This run uses the IHP SG13G2 PDK with a modified .lib file. The gates' delay, capacitance and power values were changed, so the results differ from those of the original IHP SG13G2. The other PDK files (.lef, .gds, wire RC) are unchanged.

--- config.mk ---
export PLATFORM = ihp-sg13g2
export DESIGN_NAME = hrmf_seq_ctrl
export DESIGN_NICKNAME = d
export VERILOG_FILES = /design/src/rtl/hrmf_seq_ctrl.sv
export SDC_FILE = /design/constraint.sdc
export NUM_CORES = 1
export LEC_CHECK = 0
export BUFFER_PORTS_ARGS = -buffer_cell sg13g2_buf_4
export CELL_PAD_IN_SITES_DETAIL_PLACEMENT = 0
export CELL_PAD_IN_SITES_GLOBAL_PLACEMENT = 1
export CORE_AREA = 18 18 93 96
export DETAILED_ROUTE_END_ITERATION = 8
export DIE_AREA = 0 0 111 114
export LIB_FILES = /design/modified/sg13g2_stdcell_typ_1p20V_25C.lib
export PLACE_DENSITY_LB_ADDON = 0.1
export SLEW_MARGIN = 10
export SYNTH_ARGS = -nofsm -noshare
export SYNTH_HDL_FRONTEND = slang
export SYNTH_SLANG_ARGS = --single-unit
--- constraint.sdc ---
create_clock -name clk_i -period 1.7 [get_ports clk_i]
set_input_delay 0.17 -clock clk_i [delete_from_list [all_inputs] [get_ports clk_i]]
set_output_delay 0.17 -clock clk_i [all_outputs]
set_load 0.05 [all_outputs]
--- src/rtl/hrmf_seq_ctrl.sv ---
// Sequencer for one HRMF radix-16 engine: frames input beats, drives SEL_HRMF, tracks output valid/last
// across the MTU delay and issues ROTATOR1 twiddle addresses. Option macro: HRMF_CTRL_TF_ROM_REG_EN.
module hrmf_seq_ctrl #(
    parameter int N_PTS   = 64,
    parameter int MTU_LAT = 3,
    parameter int TF_AW   = 6
) (
    input  logic             clk_i,
    input  logic             rst_n_i,
    input  logic             start_i,
    input  logic             in_valid_i,
    output logic             in_ready_o,
    output logic [1:0]       sel_hrmf_o,
    output logic             out_valid_o,
    output logic             out_last_o,
    output logic [TF_AW-1:0] tf_addr0_o,
    output logic [TF_AW-1:0] tf_addr1_o,
    output logic [TF_AW-1:0] tf_addr2_o,
    output logic [TF_AW-1:0] tf_addr3_o,
    output logic             busy_o,
    output logic             err_o
);

    localparam int BEATS = N_PTS / 4;
    localparam int CW    = $clog2(BEATS);
    localparam int FW    = $clog2(MTU_LAT + 1);
    localparam logic [CW-1:0] LAST_BEAT = CW'(BEATS - 1);

    typedef enum logic [1:0] {ST_IDLE, ST_RUN, ST_FLUSH} state_t;

    state_t               state_q, state_d;
    logic [CW-1:0]        cnt_q, cnt_d;
    logic [FW-1:0]        fl_q, fl_d;
    logic                 err_q, err_d;
    logic [MTU_LAT-1:0]   vld_q, vld_d;
    logic [MTU_LAT-1:0]   lst_q, lst_d;
    logic [CW-1:0]        idx_q [MTU_LAT];
    logic [CW-1:0]        idx_d [MTU_LAT];
    logic                 accept;
    logic                 underrun;
    logic                 last_beat;

    assign accept    = (state_q == ST_RUN) && in_valid_i;
    assign underrun  = (state_q == ST_RUN) && !in_valid_i;
    assign last_beat = (cnt_q == LAST_BEAT);

    always_ff @(posedge clk_i or negedge rst_n_i) begin
        if (!rst_n_i) begin
            state_q <= ST_IDLE;
        end else begin
            state_q <= state_d;
        end
    end

    always_comb begin
        state_d = state_q;
        cnt_d   = cnt_q;
        fl_d    = fl_q;
        err_d   = err_q;
        case (state_q)
            ST_IDLE: begin
                cnt_d = '0;
                fl_d  = '0;
                if (start_i) begin
                    state_d = ST_RUN;
                    err_d   = 1'b0;
                end
            end
            ST_RUN: begin
                if (!in_valid_i) begin
                    state_d = ST_IDLE;
                    err_d   = 1'b1;
                    cnt_d   = '0;
                end else if (last_beat) begin
                    // The counter wraps either way; in FLUSH it keeps feeding SEL_HRMF.
                    cnt_d = '0;
                    if (!start_i) begin
                        state_d = ST_FLUSH;
                        fl_d    = '0;
                    end
                end else begin
                    cnt_d = cnt_q + 1'b1;
                end
            end
            ST_FLUSH: begin
                cnt_d = cnt_q + 1'b1;
                if (fl_q == FW'(MTU_LAT - 1)) begin
                    state_d = ST_IDLE;
                    cnt_d   = '0;
                end else begin
                    fl_d = fl_q + 1'b1;
                end
            end
            default: state_d = ST_IDLE;
        endcase
    end

    // Stage s holds the beat accepted s+1 cycles ago; the last stage is the live output.
    always_comb begin
        vld_d    = '0;
        lst_d    = '0;
        vld_d[0] = accept;
        lst_d[0] = accept && last_beat;
        idx_d[0] = cnt_q;
        for (int s = 1; s < MTU_LAT; s++) begin
            vld_d[s] = vld_q[s-1];
            lst_d[s] = lst_q[s-1];
            idx_d[s] = idx_q[s-1];
        end
        if (underrun) begin
            vld_d = '0;
            lst_d = '0;
        end
    end

    always_ff @(posedge clk_i or negedge rst_n_i) begin
        if (!rst_n_i) begin
            cnt_q <= '0;
            fl_q  <= '0;
            err_q <= 1'b0;
            vld_q <= '0;
            lst_q <= '0;
            for (int s = 0; s < MTU_LAT; s++) begin
                idx_q[s] <= '0;
            end
        end else begin
            cnt_q <= cnt_d;
            fl_q  <= fl_d;
            err_q <= err_d;
            vld_q <= vld_d;
            lst_q <= lst_d;
            for (int s = 0; s < MTU_LAT; s++) begin
                idx_q[s] <= idx_d[s];
            end
        end
    end

    assign in_ready_o  = (state_q == ST_RUN);
    assign sel_hrmf_o  = (state_q == ST_IDLE) ? 2'b00 : cnt_q[1:0];
    assign out_valid_o = vld_q[MTU_LAT-1];
    assign out_last_o  = lst_q[MTU_LAT-1];
    assign busy_o      = (state_q != ST_IDLE) || (|vld_q);
    assign err_o       = err_q;

    // A registered-output ROM needs its address one stage early (requires MTU_LAT >= 2).
`ifdef HRMF_CTRL_TF_ROM_REG_EN
    localparam int TF_STG = MTU_LAT - 2;
`else
    localparam int TF_STG = MTU_LAT - 1;
`endif

    logic             tf_vld;
    logic [CW-1:0]    tf_j;
    logic [TF_AW-1:0] tf_g;
    logic [1:0]       tf_b;
    logic [TF_AW-1:0] tf_addr [4];

    assign tf_vld = vld_q[TF_STG];
    assign tf_j   = idx_q[TF_STG];
    assign tf_g   = TF_AW'(tf_j >> 2);
    assign tf_b   = tf_j[1:0];

    // Address is g*(4b+k) mod N_PTS; built as shift-and-add over the 4-bit multiplier 4b+k.
    genvar gi;
    generate
        for (gi = 0; gi < 4; gi++) begin : g_lane
            logic [3:0]       mult;
            logic [TF_AW-1:0] prod;

            assign mult = {tf_b, 2'(gi)};

            always_comb begin
                prod = '0;
                for (int p = 0; p < 4; p++) begin
                    if (mult[p]) begin
                        prod = prod + (tf_g << p);
                    end
                end
            end

            assign tf_addr[gi] = tf_vld ? prod : '0;
        end
    endgenerate

    assign tf_addr0_o = tf_addr[0];
    assign tf_addr1_o = tf_addr[1];
    assign tf_addr2_o = tf_addr[2];
    assign tf_addr3_o = tf_addr[3];

endmodule
--- ihp-sg13g2_excerpts/config.mk ---
# From ihp-sg13g2/config.mk (excerpt)
# The design's config.mk overrides what is set with ?=.
export DONT_USE_CELLS += \
sg13g2_lgcp_1 \
sg13g2_sighold \
sg13g2_slgcp_1 \
sg13g2_dfrbp_2
export MIN_ROUTING_LAYER    ?= Metal2
export MAX_ROUTING_LAYER    ?= Metal5
--- ihp-sg13g2_excerpts/tech.lef ---
# From ihp-sg13g2/lef/sg13g2_tech.lef (excerpt)
LAYER Metal2
  TYPE ROUTING ;
  DIRECTION VERTICAL ;
  PITCH 0.48 ;
  WIDTH 0.20 ;
END Metal2
LAYER Metal3
  TYPE ROUTING ;
  DIRECTION HORIZONTAL ;
  PITCH 0.42 ;
  WIDTH 0.20 ;
END Metal3
LAYER Metal4
  TYPE ROUTING ;
  DIRECTION VERTICAL ;
  PITCH 0.48 ;
  WIDTH 0.20 ;
END Metal4
LAYER Metal5
  TYPE ROUTING ;
  DIRECTION HORIZONTAL ;
  PITCH 0.42 ;
  WIDTH 0.20 ;
END Metal5
# From ihp-sg13g2/lef/sg13g2_stdcell.lef (excerpt)
SITE CoreSite
  CLASS CORE ;
  SIZE 0.48 BY 3.78 ;
END CoreSite
--- ihp-sg13g2_excerpts/setRC.tcl ---
# From ihp-sg13g2/setRC.tcl (excerpt)
# Resistance in kohm and capacitance in pF, per um of wire. Final timing uses extracted values instead.
set_layer_rc -layer Metal2 -resistance 2.53519E-03 -capacitance 1.69121E-04
set_layer_rc -layer Metal3 -resistance 1.54329E-03 -capacitance 1.82832E-04
set_layer_rc -layer Metal4 -resistance 6.31424E-04 -capacitance 1.66454E-04
set_layer_rc -layer Metal5 -resistance 6.84051E-04 -capacitance 8.57431E-05
set_wire_rc -signal -resistance 2.07259E-03 -capacitance 1.73072E-04
set_wire_rc -clock -resistance 2.48603E-03 -capacitance 1.44812E-04
--- ihp-sg13g2_excerpts/modified/cells.lib ---
/* modified .lib: these are not the original PDK's values */
/* Excerpt of the modified library that the flow read. It holds, for a selection of cell families,
   the type with the most total area after synthesis of run 1. It also covers part of the worst
   setup path after layout of run 1. Delay tables are given for some arcs of that path, cut to the
   rows and columns near its slews and loads. The other tables are samples, cut to their first index
   points. Other cells, attributes and tables are omitted. */
/* /design/modified/sg13g2_stdcell_typ_1p20V_25C.lib (modified) */
library (sg13g2_stdcell_typ_1p20V_25C) {
  delay_model : table_lookup;
  capacitive_load_unit (1,pf);
  leakage_power_unit : "1pW";
  time_unit : "1ns";
  voltage_unit : "1V";
  input_threshold_pct_fall : 50;
  input_threshold_pct_rise : 50;
  nom_voltage : 1.2;
  output_threshold_pct_fall : 50;
  output_threshold_pct_rise : 50;
  slew_lower_threshold_pct_fall : 20;
  slew_lower_threshold_pct_rise : 20;
  slew_upper_threshold_pct_fall : 80;
  slew_upper_threshold_pct_rise : 80;
  power_lut_template (POWER_7x7ds1) {
    variable_1 : input_transition_time;
    variable_2 : total_output_net_capacitance;
  }
  lu_table_template (TIMING_DELAY_7x7ds1) {
    variable_1 : input_net_transition;
    variable_2 : total_output_net_capacitance;
  }
  power_lut_template (passive_POWER_7x1ds1) {
    variable_1 : input_transition_time;
  }
  cell (sg13g2_a21oi_1) {
    area : 9.072;
    cell_leakage_power : 136.228;
    pin (Y) {
      direction : "output";
      function : "!((A1*A2)+B1)";
      timing () {
        related_pin : "A1";
        timing_sense : negative_unate;
        timing_type : combinational;
        cell_rise (TIMING_DELAY_7x7ds1) {
          index_1 ("0.0186, 0.0966, 0.174");
          index_2 ("0.001, 0.0234");
          values ( \
            "0.0722417, 0.275203", \
            "0.111878, 0.325189", \
            "0.133574, 0.367216" \
          );
        }
      }
    }
    pin (A1) {
      direction : "input";
      capacitance : 0.00262211;
      rise_capacitance : 0.00259775;
      fall_capacitance : 0.00264647;
    }
    pin (A2) {
      direction : "input";
      capacitance : 0.00265306;
      rise_capacitance : 0.00269336;
      fall_capacitance : 0.00261275;
    }
    pin (B1) {
      direction : "input";
      capacitance : 0.00250411;
      rise_capacitance : 0.00256546;
      fall_capacitance : 0.00244278;
    }
  }
  cell (sg13g2_and2_1) {
    area : 9.072;
    cell_leakage_power : 154.123;
    pin (X) {
      direction : "output";
      function : "(A*B)";
      timing () {
        related_pin : "B";
        timing_sense : positive_unate;
        timing_type : combinational;
        cell_rise (TIMING_DELAY_7x7ds1) {
          index_1 ("0.0966, 0.174, 0.3294, 0.6408");
          index_2 ("0.001, 0.0234");
          values ( \
            "0.19135, 0.322258", \
            "0.230977, 0.364137", \
            "0.288136, 0.426042", \
            "0.366403, 0.518854" \
          );
        }
      }
    }
    pin (A) {
      direction : "input";
      capacitance : 0.00226288;
      rise_capacitance : 0.00226449;
      fall_capacitance : 0.00226126;
    }
    pin (B) {
      direction : "input";
      capacitance : 0.00225715;
      rise_capacitance : 0.00230465;
      fall_capacitance : 0.00220964;
    }
  }
  cell (sg13g2_buf_1) {
    area : 7.2576;
    cell_leakage_power : 79.4282;
    pin (X) {
      direction : "output";
      function : "A";
    }
    pin (A) {
      direction : "input";
      capacitance : 0.0028066;
      rise_capacitance : 0.00284299;
      fall_capacitance : 0.00277022;
    }
  }
  cell (sg13g2_buf_4) {
    area : 14.5152;
    pin (X) {
      direction : "output";
      function : "A";
      timing () {
        related_pin : "A";
        timing_sense : positive_unate;
        timing_type : combinational;
        cell_rise (TIMING_DELAY_7x7ds1) {
          index_1 ("0.0186, 0.0966");
          index_2 ("0.001, 0.0936");
          values ( \
            "0.110546, 0.228496", \
            "0.175597, 0.295392" \
          );
        }
      }
    }
    pin (A) {
      direction : "input";
      capacitance : 0.00459067;
      rise_capacitance : 0.00478541;
      fall_capacitance : 0.00439594;
    }
  }
  cell (sg13g2_buf_8) {
    area : 23.5872;
    pin (X) {
      direction : "output";
      function : "A";
      timing () {
        related_pin : "A";
        timing_sense : positive_unate;
        timing_type : combinational;
        cell_fall (TIMING_DELAY_7x7ds1) {
          index_1 ("0.0186, 0.0966, 0.174");
          index_2 ("0.001, 0.1872, 0.312");
          values ( \
            "0.0983436, 0.200591, 0.256311", \
            "0.156309, 0.260444, 0.316257", \
            "0.194902, 0.302412, 0.358249" \
          );
        }
      }
    }
    pin (A) {
      direction : "input";
      capacitance : 0.0106216;
      rise_capacitance : 0.010799;
      fall_capacitance : 0.0104442;
    }
  }
  cell (sg13g2_dfrbpq_1) {
    area : 48.9888;
    cell_leakage_power : 439.044;
    pin (Q) {
      direction : "output";
      function : "IQ";
    }
    pin (CLK) {
      direction : "input";
      capacitance : 0.0026312;
      rise_capacitance : 0.00282088;
      fall_capacitance : 0.00240989;
      internal_power () {
        rise_power (passive_POWER_7x1ds1) {
          index_1 ("0.0186, 0.0966, 0.174");
          values ( \
            "0.00618621, 0.00596988, 0.00598466" \
          );
        }
      }
    }
    pin (D) {
      direction : "input";
      capacitance : 0.00134864;
      rise_capacitance : 0.00133905;
      fall_capacitance : 0.00135823;
    }
    pin (RESET_B) {
      direction : "input";
      capacitance : 0.00483233;
      rise_capacitance : 0.00484176;
      fall_capacitance : 0.00482446;
    }
    ff (IQ,IQN) {
      clear : "RESET_B'";
      clocked_on : "CLK";
      next_state : "D";
    }
  }
  cell (sg13g2_dfrbpq_2) {
    area : 50.8032;
    pin (Q) {
      direction : "output";
      function : "IQ";
      timing () {
        related_pin : "CLK";
        timing_sense : non_unate;
        timing_type : rising_edge;
        cell_fall (TIMING_DELAY_7x7ds1) {
          index_1 ("0.0186, 0.0966, 0.174");
          index_2 ("0.001, 0.0468");
          values ( \
            "0.288557, 0.396462", \
            "0.353565, 0.461346", \
            "0.39736, 0.505132" \
          );
        }
      }
    }
    pin (CLK) {
      direction : "input";
      capacitance : 0.00264011;
      rise_capacitance : 0.00283012;
      fall_capacitance : 0.00241842;
    }
    pin (D) {
      direction : "input";
      capacitance : 0.00135212;
      rise_capacitance : 0.00134266;
      fall_capacitance : 0.00136158;
    }
    pin (RESET_B) {
      direction : "input";
      capacitance : 0.00487418;
      rise_capacitance : 0.00488403;
      fall_capacitance : 0.00486599;
    }
    ff (IQ,IQN) {
      clear : "RESET_B'";
      clocked_on : "CLK";
      next_state : "D";
    }
  }
  cell (sg13g2_inv_1) {
    area : 5.4432;
    cell_leakage_power : 44.1022;
    pin (Y) {
      direction : "output";
      function : "!(A)";
      timing () {
        related_pin : "A";
        timing_sense : negative_unate;
        timing_type : combinational;
        cell_rise (TIMING_DELAY_7x7ds1) {
          index_1 ("0.0186, 0.0966, 0.174");
          index_2 ("0.001, 0.0234");
          values ( \
            "0.0267341, 0.110366", \
            "0.0517834, 0.165593", \
            "0.0642971, 0.209339" \
          );
        }
      }
    }
    pin (A) {
      direction : "input";
      capacitance : 0.00246601;
      rise_capacitance : 0.00251051;
      fall_capacitance : 0.00242151;
    }
  }
  cell (sg13g2_mux2_1) {
    area : 18.144;
    cell_leakage_power : 315.314;
    pin (X) {
      direction : "output";
      function : "(!S*A0)+(S*A1)";
      timing () {
        related_pin : "A0";
        timing_sense : positive_unate;
        timing_type : combinational;
        cell_rise (TIMING_DELAY_7x7ds1) {
          index_1 ("0.0186, 0.0966");
          index_2 ("0.001, 0.0234, 0.039");
          values ( \
            "0.111978, 0.212073, 0.27499", \
            "0.162314, 0.262881, 0.325934" \
          );
        }
      }
    }
    pin (A0) {
      direction : "input";
      capacitance : 0.0035313;
      rise_capacitance : 0.00358522;
      fall_capacitance : 0.00347736;
    }
    pin (A1) {
      direction : "input";
      capacitance : 0.00366345;
      rise_capacitance : 0.00371716;
      fall_capacitance : 0.00360975;
    }
    pin (S) {
      direction : "input";
      capacitance : 0.00641389;
      rise_capacitance : 0.00647267;
      fall_capacitance : 0.00635512;
    }
  }
  cell (sg13g2_nand2_1) {
    area : 7.2576;
    cell_leakage_power : 111.306;
    pin (Y) {
      direction : "output";
      function : "!(A*B)";
      timing () {
        related_pin : "A";
        timing_sense : negative_unate;
        timing_type : combinational;
        cell_rise (TIMING_DELAY_7x7ds1) {
          index_1 ("0.0186, 0.0966, 0.174");
          index_2 ("0.001, 0.0234, 0.039");
          values ( \
            "0.0240811, 0.0920719, 0.137902", \
            "0.0463279, 0.137284, 0.184748", \
            "0.0574301, 0.173106, 0.22624" \
          );
        }
      }
      internal_power () {
        related_pin : "B";
        rise_power (POWER_7x7ds1) {
          index_1 ("0.0186, 0.0966, 0.174");
          index_2 ("0.001, 0.0234, 0.039");
          values ( \
            "0.00184142, 0.0019807, 0.0019574", \
            "0.00169741, 0.0018522, 0.0018571", \
            "0.00180724, 0.00179398, 0.00182901" \
          );
        }
      }
    }
    pin (A) {
      direction : "input";
      capacitance : 0.00271277;
      rise_capacitance : 0.00275198;
      fall_capacitance : 0.00267357;
    }
    pin (B) {
      direction : "input";
      capacitance : 0.00279943;
      rise_capacitance : 0.00291027;
      fall_capacitance : 0.00268859;
    }
  }
  cell (sg13g2_nor2_1) {
    area : 7.2576;
    cell_leakage_power : 106.971;
    pin (Y) {
      direction : "output";
      function : "!(A+B)";
      timing () {
        related_pin : "A";
        timing_sense : negative_unate;
        timing_type : combinational;
        cell_rise (TIMING_DELAY_7x7ds1) {
          index_1 ("0.0186, 0.0966, 0.174");
          index_2 ("0.001, 0.0234, 0.039");
          values ( \
            "0.0591465, 0.243813, 0.370401", \
            "0.0925109, 0.287696, 0.414711", \
            "0.11064, 0.325986, 0.454621" \
          );
        }
      }
    }
    pin (A) {
      direction : "input";
      capacitance : 0.00258458;
      rise_capacitance : 0.00256035;
      fall_capacitance : 0.0026088;
    }
    pin (B) {
      direction : "input";
      capacitance : 0.0024812;
      rise_capacitance : 0.00254385;
      fall_capacitance : 0.00241854;
    }
  }
  cell (sg13g2_o21ai_1) {
    area : 9.072;
    cell_leakage_power : 140.57;
    pin (Y) {
      direction : "output";
      function : "!((A1+A2)*B1)";
      timing () {
        related_pin : "A1";
        timing_sense : negative_unate;
        timing_type : combinational;
        cell_rise (TIMING_DELAY_7x7ds1) {
          index_1 ("0.0186, 0.0966, 0.174");
          index_2 ("0.001, 0.0234, 0.039");
          values ( \
            "0.114299, 0.382402, 0.565983", \
            "0.163046, 0.437815, 0.621879", \
            "0.194742, 0.485238, 0.669976" \
          );
        }
      }
      internal_power () {
        related_pin : "B1";
        rise_power (POWER_7x7ds1) {
          index_1 ("0.0186, 0.0966, 0.174");
          index_2 ("0.001, 0.0234, 0.039");
          values ( \
            "0.00153626, 0.00200214, 0.00199522", \
            "0.00139714, 0.00178803, 0.00182338", \
            "0.00153165, 0.00165681, 0.0017805" \
          );
        }
      }
    }
    pin (A1) {
      direction : "input";
      capacitance : 0.00404586;
      rise_capacitance : 0.00415702;
      fall_capacitance : 0.0039347;
    }
    pin (A2) {
      direction : "input";
      capacitance : 0.00400872;
      rise_capacitance : 0.00423305;
      fall_capacitance : 0.00378439;
    }
    pin (B1) {
      direction : "input";
      capacitance : 0.00385156;
      rise_capacitance : 0.00395954;
      fall_capacitance : 0.00374357;
    }
  }
  cell (sg13g2_tielo) {
    area : 7.2576;
    cell_leakage_power : 52.6417;
    pin (L_LO) {
      direction : "output";
      function : "0";
    }
  }
  cell (sg13g2_xor2_1) {
    area : 14.5152;
    cell_leakage_power : 125.676;
    pin (X) {
      direction : "output";
      function : "(A^B)";
      timing () {
        related_pin : "A";
        timing_sense : non_unate;
        timing_type : combinational;
        cell_rise (TIMING_DELAY_7x7ds1) {
          index_1 ("0.0186, 0.0966");
          index_2 ("0.001, 0.0234");
          values ( \
            "0.087502, 0.284094", \
            "0.130136, 0.333413" \
          );
        }
      }
    }
    pin (A) {
      direction : "input";
      capacitance : 0.00574527;
      rise_capacitance : 0.00581365;
      fall_capacitance : 0.00567688;
    }
    pin (B) {
      direction : "input";
      capacitance : 0.00513561;
      rise_capacitance : 0.00521677;
      fall_capacitance : 0.00505445;
    }
  }
}
The following results are with the modified .lib, not the original.
-- Word-level counts from Yosys, hierarchy flattened
Cells that the tools add are included.
- $add $sub $neg: 10
- equality and inequality tests: 13
- multiplexer cells: 33
- reduce and logical (&&, ||, !) cells: 13
- operators with widths (operator ; number):
    $mux W6 ; 9
    $add A6 B5 Y6 ; 4
    $mux W2 ; 10
    $mux W4 ; 4
    $ne A2 B2 Y1 const B ; 6
    $pmux W2 S3 ; 2
    $pmux W4 S3 ; 1
    $mux W5 ; 2
    $mux W3 ; 2
    $add A2 B4 Y5 ; 1
    $add A3 B4 Y5 ; 1
    $add A4 B4 Y5 ; 1
    $reduce_and A5 Y1 ; 1
    $add A2 B3 Y4 ; 1
    $add A4 B1 Y4 const B ; 1
    $eq A2 B2 Y1 const B ; 2
    $eq A4 B4 Y1 const B ; 1
    $reduce_and A4 Y1 ; 1
    $reduce_bool A2 Y1 ; 2
    $logic_and A1 B1 Y1 ; 3
    $ne A3 B2 Y1 const B ; 1
    $ne A3 B3 Y1 const B ; 1
    $reduce_and A3 Y1 ; 1
    $reduce_bool A3 Y1 ; 1
    other kinds (9) ; 10
- register bits: 27
- bits of input ports: 4
- output and inout port bits: 31
- word-level logic and storage cells: 78

-- Depth between registers and ports, before layout
Gate-level depths: netlist of run 1.
- depth after elaboration: 6
- gate-level depth with buffers: 5
- depth with buffers taken out: 4

-- Least setup slack after synthesis of run 1
No wires, ideal clock.
- path kind: reg-to-output
- start: register vld_q[2]
- end: output tf_addr1_o[5]
- arrival time: 2.202 ns
- required time: 1.530 ns
- slack: -0.672 ns
- cell stages (with the launch flop): 6
- path buffers: 1
- cells stage by stage: dfrbpq_1 > nand2_1 > inv_1 > nand2_1 > nor2_1 > buf_1
- word-level cells in the longest chain between the ends: 1
- ends and longest elaborated chain (element ; RTL line ; RTL):
    start, declared ; 35 ; logic [MTU_LAT-1:0] vld_q, vld_d;
    start signal, assigned ; 130 ; vld_q <= vld_d;
    $mux W6 ; 181 ; assign tf_addr[gi] = tf_vld ? prod : '0;
    end, declared ; 17 ; output logic [TF_AW-1:0] tf_addr1_o,
No other way between the ends.

-- Worst setup path in the final report of run 1
- start: register idx_q (netlist bit tf_j[2])
- end: output tf_addr2_o[3]
- word-level cells in the longest chain between the ends: 5
- ends and longest elaborated chain (element ; RTL line ; RTL):
    start, declared ; 37 ; logic [CW-1:0] idx_q [MTU_LAT];
    start signal, assigned by index ; 133 ; idx_q[s] <= idx_d[s];
    $add A3 B4 Y5 ; 176 ; prod = prod + (tf_g << p);
    $mux W6 ; 175 ; if (mult[p]) begin
    $add A6 B5 Y6 ; 176 ;
    $mux W6 (*) ; 175 ;
    $mux W6 (*) ; 181 ;
    end, declared ; 18 ; output logic [TF_AW-1:0] tf_addr2_o,
Every way passes the cells marked *; elsewhere a longest branch is shown, timed or not.

-- The excerpt's cells in the synthesized netlist of run 1
- cells by type (cell type ; number ; total area (um^2)):
    dfrbpq_1 ; 27 ; 1322.7
    o21ai_1 ; 12 ; 108.9
    nand2_1 ; 13 ; 94.3
    buf_1 ; 11 ; 79.8
    nor2_1 ; 11 ; 79.8
    and2_1 ; 5 ; 45.4
    xor2_1 ; 3 ; 43.5
    inv_1 ; 7 ; 38.1
    a21oi_1 ; 4 ; 36.3
    mux2_1 ; 1 ; 18.1
    tielo ; 1 ; 7.3
    other types (11) ; 36 ; 364.6
    all cells ; 131 ; 2238.9

-- Worst setup path after layout of run 1, arc by arc
Extracted parasitics: loads include the wires, and delays are computed at the effective capacitance, not at the whole load.
- path kind: reg-to-output
- clock arrival at the launching flip-flop: 0.3189 ns
- arcs (cell type ; timing arc ; edge in and out ; input wire delay (ns) ; input transition (ns) ; load (pF) ; cell delay (ns)):
    dfrbpq_2 ; CLK->Q ; rise->fall ; 0.0000 ; 0.0680 ; 0.0336 ; 0.4062
    buf_8 ; A->X ; fall->fall ; 0.0006 ; 0.1106 ; 0.0187 ; 0.1732
    o21ai_1 ; A1->Y ; fall->rise ; 0.0002 ; 0.0400 ; 0.0072 ; 0.2026
    and2_1 ; B->X ; rise->rise ; 0.0001 ; 0.1982 ; 0.0064 ; 0.2724
    buf_4 ; A->X ; rise->rise ; 0.0001 ; 0.0794 ; 0.0539 ; 0.2290
- arrival time: 1.6041 ns
- required time: 1.5300 ns
- slack: -0.0741 ns

The following results are with the modified .lib, not the original.
==> results.txt, run 1 <==
----------------------------------------------------
[Outcome]
  Outcome ... finished, violations left
  Violated checks ... negative setup slack

[Layout]
  Number of non-filler instances in the completed layout ... 173
  Most common cell after layout, fill and taps aside ... sg13g2_buf_4
  Layout area overhead ... 35.01%
  Commonest cells after routing, fill and taps aside ... sg13g2_buf_4, sg13g2_dfrbpq_1, sg13g2_buf_8, sg13g2_buf_1, sg13g2_o21ai_1
  Final standard cell area without fillers ... 3023 um^2
  Share of layout cells above drive strength 1 ... 36.42%
  Number of antenna cells inserted ... 0
  Final #Nets ... 178
  Number of filler instances in the final layout ... 321

[Setup path]
  Worst R2R Start ... state_q[0]
  Endpoint kind of the worst setup timing path ... output port
  Slack of the worst reg-to-reg path ... 0.16 ns
  Depth of the most critical reg-to-reg path ... 5
  Worst-path fanout max ... 6
  Critical register-to-register path endpoint ... cnt_q[2]
  Sort of element at the start of the critical path ... register
  Type of the worst setup path ... register to output port
  Arr. time, crit path ... 1.60 ns
  CP required ... 1.53 ns

[Synth]
  Post-Syn Instances ... 131
  Share of the yosys chip area belonging to registers ... 59.08%
  YS warnings ... 1
  Cell types occupying the most area after synthesis ... sg13g2_dfrbpq_1, sg13g2_o21ai_1, sg13g2_nand2_1
  Count of cell types in the netlist ... 22
  Mean Syn Cell Area ... 17.09 um^2
  Post-Synthesis Cell Area ... 2239 um^2
  Most area-hungry cell type in the Yosys netlist ... sg13g2_dfrbpq_1
  #FFs+latches synth ... 27
  Top cell type's share of synthesized area ... 59.08%

[Global routing]
  Maximum number of pins on one net before global-route repair ... 9
  First-pass GRT wire length ... 6328 um
  Leftover overflow at the end of global routing ... 0
  Gr usage total ... 4.621%
  Initial antenna violation count ... 0
  Via count of the first global-routing pass ... 974

[Timing]
  Final number of setup-violating endpoints ... 1
  Upper clock frequency limit ... 563.7 MHz
  Final worst path period share ... 104.4%
  Layout Skew ... 0.006178 ns
  Setup WS post-layout ... -0.07411 ns
  Max Transition Viols Final ... 0
  Final Critical Period ... 1.774 ns
  Final number of hold-violating endpoints ... 0
  RSZ-0062 raised after global routing ... true
  Transition time at the pin with the least slew margin ... 0.3169 ns
  Worst hold margin ... 0.1065 ns
  Pins over their fanout limit ... 0
  Worst rel slew slack ... 87.36%

[Power and ir drop]
  Internal Power ... 609.2 uW
  PwrDens ... 273.4 nW/um^2
  Switching portion of total power ... 26.27%
  Largest vdd supply drop ... 2.795 mV
  Leak Pwr ... 0.1664 uW
  Sequential share of power ... 62.0%
  Power spent charging and discharging nets ... 217.1 uW
  Logic pwr share ... 14.3%
  Clock network fraction of design power ... 23.6%

[Routing]
  Routed vias ... 959
  1st-pass router iterations ... 4
  DRC viols ... 0
  Remaining antenna violation count after routing ... 0
  Drt wl/cell ... 22.95 um
  Number of design-rule violations left by the first detailed-router iteration ... 79
  Number of vias per cell ... 5.543
  Post-Route WL ... 3971 um

[CTS]
  H-Tree Level Count ... 2
  Clock edge transition at the registers on the reported setup and hold paths ... 0.07 ns
  Hold-fix buffer count after cts ... 0
  Clock latency on the worst-skew pair ... 0.32 ns
  Num CTS Buffers ... 5
  Root Driver ... sg13g2_buf_4
  Buffers from clock root to sink, at most ... 2
  Clock sink count ... 27
  Clock tree from TritonCTS ... done

[Floorplanning]
  Initial core utilization ... 39.81%
  Die footprint ... 12650 um^2
  Placeable core region ... 5625 um^2
  Taps Inserted ... 0
  I/O Pins ... 35
  Die width ... 111 um
  Vertical die dimension ... 114 um
  Placement row count ... 20

[Job]
  Number of maximum-capacitance violations ... 0

[Place]
  Setup slack after placement ... 0.1907 ns
  Total placed instance area ... 2705 um^2
  Placer Congestion ... 0.4742
  Port Buffer Count ... 31
  Inst Count DP ... 161
  DP Wirelength ... 3064 um

[Worst hold path]
  Hold Startpoint ... start_i
  Type of the most critical hold path ... input pin to register
  Hold-critical path endpoint ... state_q[0]
  Hold Crit Depth ... 3

----------------------------------------------------
[metrics by stage]
| step | power [uW] | setup TNS, ns | util, % |
|---|---|---|---|
| floorplan | 591.8 | 0 | - |
| global route | 872.8 | -0.9842 | 53.74 |
| detailed placement | 634.4 | 0 | 48.10 |
| finish | 826.4 | -0.07411 | 53.74 |
| CTS | 832.5 | 0 | 50.19 |
| global placement | 633.2 | 0 | 48.10 |
[cell families (layout without fill, tap and decap cells)]
kind of cell	after synthesis	count (layout)	share of synthesized area (%)
compound gates	21	21	9.072
xor+xnor	4	4	2.593
buf+inv	19	59	5.673
flops	27	27	59.08
mux	1	1	0.8104
other cells	1	3	0.3242
simple gates	58	58	22.45
[power groups by stage]
stage | Combinational, uW | Sequential, uW | Clock, uW
6_report | 118 | 513 | 195
5_1_grt | 130 | 515 | 228
4_1_cts | 114 | 513 | 206
3_5_place_dp | 112 | 522 | 0
3_3_place_gp | 111 | 522 | 0
2_1_floorplan | 63.0 | 529 | 0
[worst max path at each step]
| stage | startpoint | end | depth (start not counted) |
|---|---|---|---|
| 3_3_place_gp | state_q[1] | err_o | 5 |
| 6_report | tf_j[2] | tf_addr2_o[3] | 4 |
| 4_1_cts | tf_j[2] | tf_addr2_o[3] | 4 |
| 3_5_place_dp | state_q[0] | cnt_q[2] | 5 |
| 2_1_floorplan | state_q[0] | cnt_q[2] | 4 |
| 5_1_grt | tf_j[2] | tf_addr2_o[3] | 4 |
[registers in the layout, summed over array words and instances (netlist names)]
signal,cells
idx_d,8
lst_q,3
fl_q,2
err_o,1
tf_j,4
cnt_q,4
vld_q,3
state_q,2
[routing by layer]
layer	vias to the layer above	wire length, um	global-route usage [%]
Metal5	-	0	0
Metal2	415	2156	12.43
Metal4	0	74	0
Metal3	19	1740	6.881
Metal1	525	-	-
[critical path, stage by stage (launching register included)]
cell	delay, ns
sg13g2_dfrbpq_2	0.41
sg13g2_buf_8	0.17
sg13g2_o21ai_1	0.20
sg13g2_and2_1	0.27
sg13g2_buf_4	0.23
[timing repair]
action | in CTS | in global routing
gates resized for setup | 10 | 24
setup buffers | 0 | 6
pin swaps | 0 | 3
setup endpoints to repair | 16 | 18
[cell usage after synthesis]
cell type,number
sg13g2_nand2b_1,7
sg13g2_nor2b_2,2
sg13g2_and2_1,5
sg13g2_nand3b_1,3
sg13g2_xnor2_1,1
sg13g2_tielo,1
sg13g2_nor2_1,11
sg13g2_xor2_1,3
sg13g2_nor3_1,4
sg13g2_nand4_1,1
sg13g2_a21o_1,2
sg13g2_nand2_1,13
sg13g2_buf_1,11
sg13g2_mux2_1,1
sg13g2_dfrbpq_1,27
sg13g2_buf_2,1
sg13g2_a22oi_1,3
sg13g2_inv_1,7
sg13g2_nor2b_1,7
sg13g2_o21ai_1,12
sg13g2_a21oi_1,4
sg13g2_nand3_1,5
[cell type report]
| type | instances | area [um^2] | share of cell area [%] |
|---|---|---|---|
| Tie cell | 3 | 21.77 | 0.7203 |
| Clock buffer | 6 | 79.83 | 2.641 |
| Inverter | 7 | 43.55 | 1.441 |
| Timing Repair Buffer | 46 | 711.2 | 23.53 |
| Sequential cell | 27 | 1335 | 44.18 |
| Multi-Input combinational cell | 84 | 831.0 | 27.49 |
Power figures use the tool's default switching activity.
==> inputs of run 2 (changes only) <==
ABC_AREA = 1   (was unset)
CORE_AREA = 18 18 94 97   (was 18 18 93 96)
DIE_AREA = 0 0 112 115   (was 0 0 111 114)
The following results are with the modified .lib, not the original.
==> results.txt, run 2 <==
----------------------------------------------------
[Layout]
  Footprint of the multi-input gates ... 740.3 um^2 (was 831.0 um^2)
  Share of layout cells above drive strength 1 ... 39.78% (was 36.42%)
  Register area ... 1334 um^2 (was 1335 um^2)
  Most common cell after layout, fill and taps aside ... sg13g2_buf_4 (unchanged)
  Max FFs per register ... 8 (unchanged)
  Final #Nets ... 186 (was 178)
  Number of antenna cells inserted ... 0 (unchanged)
  Number of non-filler instances in the completed layout ... 181 (was 173)
  Commonest cells after routing, fill and taps aside ... sg13g2_buf_4, sg13g2_nand2_1, sg13g2_dfrbpq_1, sg13g2_inv_1, sg13g2_nor2_1 (was sg13g2_buf_4, sg13g2_dfrbpq_1, sg13g2_buf_8, sg13g2_buf_1, sg13g2_o21ai_1)
  Number of filler instances in the final layout ... 331 (was 321)
  Layout area overhead ... 29.27% (was 35.01%)

[Timing]
  Pins over their fanout limit ... 0 (unchanged)
  Layout Skew ... 0.006710 ns (was 0.006178 ns)
  Worst rel slew slack ... 86.59% (was 87.36%)
  Worst hold margin ... 0.1305 ns (was 0.1065 ns)
  Final Critical Period ... 1.646 ns (was 1.774 ns)
  TNS Setup ... 0 ns (was -0.07411 ns)
  Final number of hold-violating endpoints ... 0 (unchanged)
  Upper clock frequency limit ... 607.5 MHz (was 563.7 MHz)
  RSZ-0062 raised after global routing ... true (unchanged)
  Transition time at the pin with the least slew margin ... 0.3362 ns (was 0.3169 ns)
  Final worst path period share ... 96.82% (was 104.4%)
  Max Transition Viols Final ... 0 (unchanged)
  Final number of setup-violating endpoints ... 0 (was 1)

[Place]
  Placer Congestion ... 0.4530 (was 0.4742)
  DP Wirelength ... 2924 um (was 3064 um)
  Port Buffer Count ... 31 (unchanged)
  Inst Count DP ... 171 (was 161)

[Routing]
  Routed vias ... 948 (was 959)
  Post-Route WL ... 3654 um (was 3971 um)
  Drt wl/cell ... 20.19 um (was 22.95 um)
  Remaining antenna violation count after routing ... 0 (unchanged)
  Number of vias per cell ... 5.238 (was 5.543)
  DRC viols ... 0 (unchanged)
  1st-pass router iterations ... 4 (unchanged)
  Number of design-rule violations left by the first detailed-router iteration ... 55 (was 79)

[Synth]
  Post-Synthesis Cell Area ... 2263 um^2 (was 2239 um^2)
  Mean Syn Cell Area ... 15.71 um^2 (was 17.09 um^2)
  Count leader, synth ... sg13g2_nand2_1 (was sg13g2_dfrbpq_1)
  Most area-hungry cell type in the Yosys netlist ... sg13g2_dfrbpq_1 (unchanged)
  Cell types occupying the most area after synthesis ... sg13g2_dfrbpq_1, sg13g2_nand2_1, sg13g2_inv_1 (was sg13g2_dfrbpq_1, sg13g2_o21ai_1, sg13g2_nand2_1)
  Top cell type's share of synthesized area ... 58.46% (was 59.08%)
  Share of the yosys chip area belonging to registers ... 58.46% (was 59.08%)
  Commonest register cell after synthesis ... sg13g2_dfrbpq_1 (unchanged)
  Count of cell types in the netlist ... 23 (was 22)
  Post-Syn Instances ... 144 (was 131)
  YS warnings ... 1 (unchanged)
  #FFs+latches synth ... 27 (unchanged)
  Leading cell types by count after synthesis ... sg13g2_nand2_1, sg13g2_dfrbpq_1, sg13g2_inv_1 (was sg13g2_dfrbpq_1, sg13g2_nand2_1, sg13g2_o21ai_1)

[Floorplanning]
  Vertical die dimension ... 115 um (was 114 um)
  Placeable core region ... 5697 um^2 (was 5625 um^2)
  Initial core utilization ... 39.71% (was 39.81%)
  Placement row count ... 20 (unchanged)
  I/O Pins ... 35 (unchanged)
  Taps Inserted ... 0 (unchanged)
  Die width ... 112 um (was 111 um)
  Die footprint ... 12880 um^2 (was 12650 um^2)

[CTS]
  Clock tree from TritonCTS ... done (unchanged)
  Root Driver ... sg13g2_buf_4 (unchanged)
  Num CTS Buffers ... 5 (unchanged)
  Clock edge transition at the registers on the reported setup and hold paths ... 0.07 ns (about the same)
  H-Tree Level Count ... 2 (unchanged)
  Buffers from clock root to sink, at most ... 2 (unchanged)
  Clock latency on the worst-skew pair ... 0.33 ns (was 0.32 ns)
  Clock sink count ... 27 (unchanged)

[Setup path]
  Endpoint kind of the worst setup timing path ... output port (unchanged)
  Largest incremental delay on the critical path ... 0.39 ns (was 0.41 ns)
  Type of the worst setup path ... register to output port (unchanged)
  Sort of element at the start of the critical path ... register (unchanged)
  Critical path startpoint ... vld_q[2] (was tf_j[2])
  Critical Path, Cell by Cell ... buf_8 > nand2_1 > nor2_2 > a21o_1 > buf_8 (was buf_8 > o21ai_1 > and2_1 > buf_4)
  Bufs and invs on worst path ... 2 (unchanged)
  Slowest CP cell ... sg13g2_dfrbpq_2 (unchanged)
  Worst-path fanout max ... 4 (was 6)
  Cell family contributing the most delay on the critical path ... flip-flops (unchanged)
  Most frequent CP cell ... sg13g2_buf_8
  CP required ... 1.53 ns (about the same)
  Worst R2R Start ... state_q[0] (unchanged)
  Arr. time, crit path ... 1.48 ns (was 1.60 ns)

[Global routing]
  Gr usage total ... 4.432% (was 4.621%)
  First-pass GRT wire length ... 5961 um (was 6328 um)
  Initial antenna violation count ... 0 (unchanged)
  Via count of the first global-routing pass ... 952 (was 974)
  Maximum number of pins on one net before global-route repair ... 9 (unchanged)
  Leftover overflow at the end of global routing ... 0 (unchanged)

[Power and ir drop]
  Largest vdd supply drop ... 3.654 mV (was 2.795 mV)
  PwrDens ... 428.0 nW/um^2 (was 273.4 nW/um^2)
  Leak Pwr ... 0.1748 uW (was 0.1664 uW)

[Outcome]
  Outcome ... finished, final reports clean (was finished, violations left)

[Worst hold path]
  Hold Startpoint ... in_valid_i (was start_i)
  Type of the most critical hold path ... input pin to register (unchanged)

[Job]
  Number of maximum-capacitance violations ... 0 (unchanged)

----------------------------------------------------
## run 2: cell types whose count changed after synthesis, moves of 4 or more
| cell | change |
|---|---|
| sg13g2_o21ai_1 | -6 |
| sg13g2_nor2b_1 | -4 |
| sg13g2_nand2_2 | +6 |
| sg13g2_nand2_1 | +17 |
| sg13g2_inv_1 | +12 |
| sg13g2_inv_2 | +4 |
| sg13g2_and2_1 | -5 |
## run 2: per-stage QoR
stage                     power (uW)  util [%]  setup WS (ns)  area (um^2)
after global placement          1036     47.45         0.3390         2703
final                           1252     51.34        0.05402         2925
after CTS                       1263     50.19       0.002561         2859
after detailed placement        1043     47.45         0.2912         2703
after global routing            1339     51.34       -0.06964         2925
after floorplan                915.2         -       -0.03839         2313
## run 2: repair_timing
action                     in CTS  in global routing
hold buffers                    0                  0
pin swaps                       0                  4
setup endpoints to repair       6                  9
resized for setup               9                 15
setup buffers                   4                  0
## run 2: final timing paths
check	endpoint	slack [ns]	cells past startpoint
worst max-delay path	tf_addr3_o[2]	0.05	5
worst min-delay path	vld_q[0]	0.13	3
worst max register to register	err_o	0.53	4
worst min register to register	tf_j[3]	0.35	0
max in group asynchronous	idx_d[1]	1.01	2
min in group asynchronous	state_q[0]	0.17	1
## run 2: worst min-delay path: stages
cell	delay, ns
sg13g2_buf_4	0.10
sg13g2_nand3_1	0.07
sg13g2_inv_2	0.07
## run 2: layer usage
metal   up-vias  GRT usage, %  part of all wire (%)  wire length (um)
Metal1      523             -                     -                 -
Metal2      421         11.81                    55              2016
Metal3        4         6.657                    45              1627
Metal4        0             0                  0.27                10
Metal5        -             0                     0                 0
## run 2: logic make-up (layout without fill, tap and decap cells)
family | after synthesis | count (layout) | share of synthesized area (%)
buffers and inverters | 35 | 70 | 10.02
other | 1 | 3 | 0.3208
AND/OR/NAND/NOR | 68 | 68 | 25.10
XOR/XNOR | 2 | 2 | 1.283
AO/OA/AOI/OAI | 11 | 11 | 4.812
flip-flops | 27 | 27 | 58.46
## run 2: power breakdown
part	total (uW)	internal, uW	switching (uW)
logic	400	127	274
registers	650	587	63.1
clock network	201	74.5	127
total	1250	788	464
## run 2: cell type report
| class | count | share of cell area (%) |
|---|---|---|
| multi-input combinational | 81 | 25.31 |
| inverter | 25 | 5.769 |
| sequential | 27 | 45.60 |
| tie | 3 | 0.7444 |
| timing repair buffer | 39 | 19.85 |
| clock buffer | 6 | 2.730 |
==> inputs of run 3 (changes only) <==
MAX_ROUTING_LAYER = Metal4   (was unset)
The following results are with the modified .lib, not the original.
==> results.txt, run 3 (synthesis gave the netlist of run 2 again) <==
----------------------------------------------------
[Layout]
  Final standard cell area without fillers ... 2925 um^2 (unchanged)
  Layout area overhead ... 29.27% (unchanged)
  Final #Nets ... 186 (unchanged)
  Share of the core filled with cells in the final layout ... 51.34% (unchanged)
  Share of layout cells above drive strength 1 ... 39.78% (unchanged)
  Max FFs per register ... 8 (unchanged)
  Most common cell after layout, fill and taps aside ... sg13g2_buf_4 (unchanged)
  Number of antenna cells inserted ... 0 (unchanged)
  Number of filler instances in the final layout ... 331 (unchanged)
  Commonest cells after routing, fill and taps aside ... sg13g2_buf_4, sg13g2_nand2_1, sg13g2_dfrbpq_1, sg13g2_inv_1, sg13g2_nor2_1 (unchanged)

[Routing]
  Post-Route WL ... 3654 um (unchanged)
  DRC viols ... 0 (unchanged)
  Routed wire length on Metal4 ... 10 um (unchanged)
  Drt wl/cell ... 20.19 um (unchanged)
  Routed vias ... 948 (unchanged)
  1st-pass router iterations ... 4 (unchanged)
  Number of vias per cell ... 5.238 (unchanged)
  Wire length on Metal2 ... 2019 um (was 2016 um)
  Remaining antenna violation count after routing ... 0 (unchanged)
  Max Used Layer ... Metal4 (unchanged)
  Detail Route Metal3 WL ... 1624 um (was 1627 um)
  Number of design-rule violations left by the first detailed-router iteration ... 59 (was 55)

[Setup path]
  Type of the worst setup path ... register to output port (unchanged)
  Endpoint kind of the worst setup timing path ... output port (unchanged)
  Sort of element at the start of the critical path ... register (unchanged)
  Arr. time, crit path ... 1.47 ns (was 1.48 ns)
  CP required ... 1.53 ns (about the same)
  Depth of the most critical reg-to-reg path ... 4 (unchanged)
  Worst-path fanout max ... 4 (unchanged)

[Timing]
  Final number of hold-violating endpoints ... 0 (unchanged)
  Transition time at the pin with the least slew margin ... 0.3372 ns (was 0.3362 ns)
  Setup WS post-layout ... 0.05697 ns (was 0.05402 ns)
  Upper clock frequency limit ... 608.6 MHz (was 607.5 MHz)
  Worst rel slew slack ... 86.55% (was 86.59%)
  Worst hold margin ... 0.1282 ns (was 0.1305 ns)
  TNS Setup ... 0 ns (unchanged)
  Final Critical Period ... 1.643 ns (was 1.646 ns)
  Final worst path period share ... 96.65% (was 96.82%)
  Max Transition Viols Final ... 0 (unchanged)
  Final number of setup-violating endpoints ... 0 (unchanged)
  RSZ-0062 raised after global routing ... true (unchanged)
  Pins over their fanout limit ... 0 (unchanged)
  Layout Skew ... 0.007807 ns (was 0.006710 ns)

[CTS]
  Root Driver ... sg13g2_buf_4 (unchanged)
  Clock latency on the worst-skew pair ... 0.33 ns (about the same)
  Clock edge transition at the registers on the reported setup and hold paths ... 0.08 ns (was 0.07 ns)
  Clock sink count ... 27 (unchanged)
  Buffers from clock root to sink, at most ... 2 (unchanged)
  Clock tree from TritonCTS ... done (unchanged)
  H-Tree Level Count ... 2 (unchanged)
  Num CTS Buffers ... 5 (unchanged)

[Floorplanning]
  Taps Inserted ... 0 (unchanged)
  Placeable core region ... 5697 um^2 (unchanged)
  Die footprint ... 12880 um^2 (unchanged)
  I/O Pins ... 35 (unchanged)
  Vertical die dimension ... 115 um (unchanged)
  Die width ... 112 um (unchanged)
  Placement row count ... 20 (unchanged)
  Initial core utilization ... 39.71% (unchanged)

[Global routing]
  Gr usage total ... 6.222% (was 4.432%)
  Leftover overflow at the end of global routing ... 0 (unchanged)
  Maximum number of pins on one net before global-route repair ... 9 (unchanged)
  Initial antenna violation count ... 0 (unchanged)
  First-pass GRT wire length ... 5990 um (was 5961 um)
  Via count of the first global-routing pass ... 953 (was 952)

[Place]
  Placer Congestion ... 0.5571 (was 0.4530)
  Setup slack after placement ... 0.2912 ns (unchanged)
  Total placed instance area ... 2703 um^2 (unchanged)
  Port Buffer Count ... 31 (unchanged)
  DP Wirelength ... 2924 um (unchanged)

[Worst hold path]
  Type of the most critical hold path ... input pin to register (unchanged)
  Hold Crit Depth ... 3 (unchanged)

[Power and ir drop]
  PwrDens ... 427.9 nW/um^2 (was 428.0 nW/um^2)
  Leak Pwr ... 0.1748 uW (unchanged)
  Largest vdd supply drop ... 3.647 mV (was 3.654 mV)

[Job]
  Number of maximum-capacitance violations ... 0 (unchanged)

[Outcome]
  Outcome ... finished, final reports clean (unchanged)

----------------------------------------------------
## run 3: routing by layer
| layer | up-vias | track usage [%] |
|---|---|---|
| Metal2 | 421 | 11.88 |
| Metal4 | 0 | 0 |
| Metal1 | 523 | - |
| Metal5 | - | - |
| Metal3 | 4 | 6.629 |
## run 3: where the power goes
part | total (uW) | internal [uW] | switching (uW)
registers | 650 | 587 | 62.9
logic | 399 | 127 | 273
clock network | 202 | 74.5 | 128
total | 1250 | 788 | 463
## run 3: through the flow
stage               power (uW)  std cells
finish                    1251        181
global placement          1036        171
global route              1339        181
detailed placement        1043        171
CTS                       1263        181
floorplan                915.2        146
## run 3: path summary, 6_finish.rpt
kind	startpoint	end	slack [ns]
worst max-delay path	vld_q[2]	tf_addr3_o[2]	0.06
worst min-delay path	in_valid_i	vld_q[0]	0.13
worst max register to register	state_q[0]	err_o	0.53
worst min register to register	idx_d[3]	tf_j[3]	0.35
max in group asynchronous	rst_n_i	idx_d[1]	1.01
min in group asynchronous	rst_n_i	state_q[0]	0.17
## run 3: cell type report
cell class	instances	area [um^2]	area share [%]
multi-input combinational	81	740.3	25.31
sequential	27	1334	45.60
tie	3	21.77	0.7444
timing repair buffer	39	580.6	19.85
clock buffer	6	79.83	2.730
inverter	25	168.7	5.769
## run 3: what timing repair did
item                                    4_1_cts  5_1_grt
setup buffers                                 4        0
hold buffers                                  0        0
endpoints found under the setup margin        6        9
pin swaps                                     0        4
resized for setup                             9       15
## run 3: worst max-delay path: stages, from the launching register on
cell and delay [ns]:
sg13g2_dfrbpq_2 0.39, sg13g2_buf_8 0.16, sg13g2_nand2_1 0.08, sg13g2_nor2_2 0.13, sg13g2_a21o_1 0.20, sg13g2_buf_8 0.18
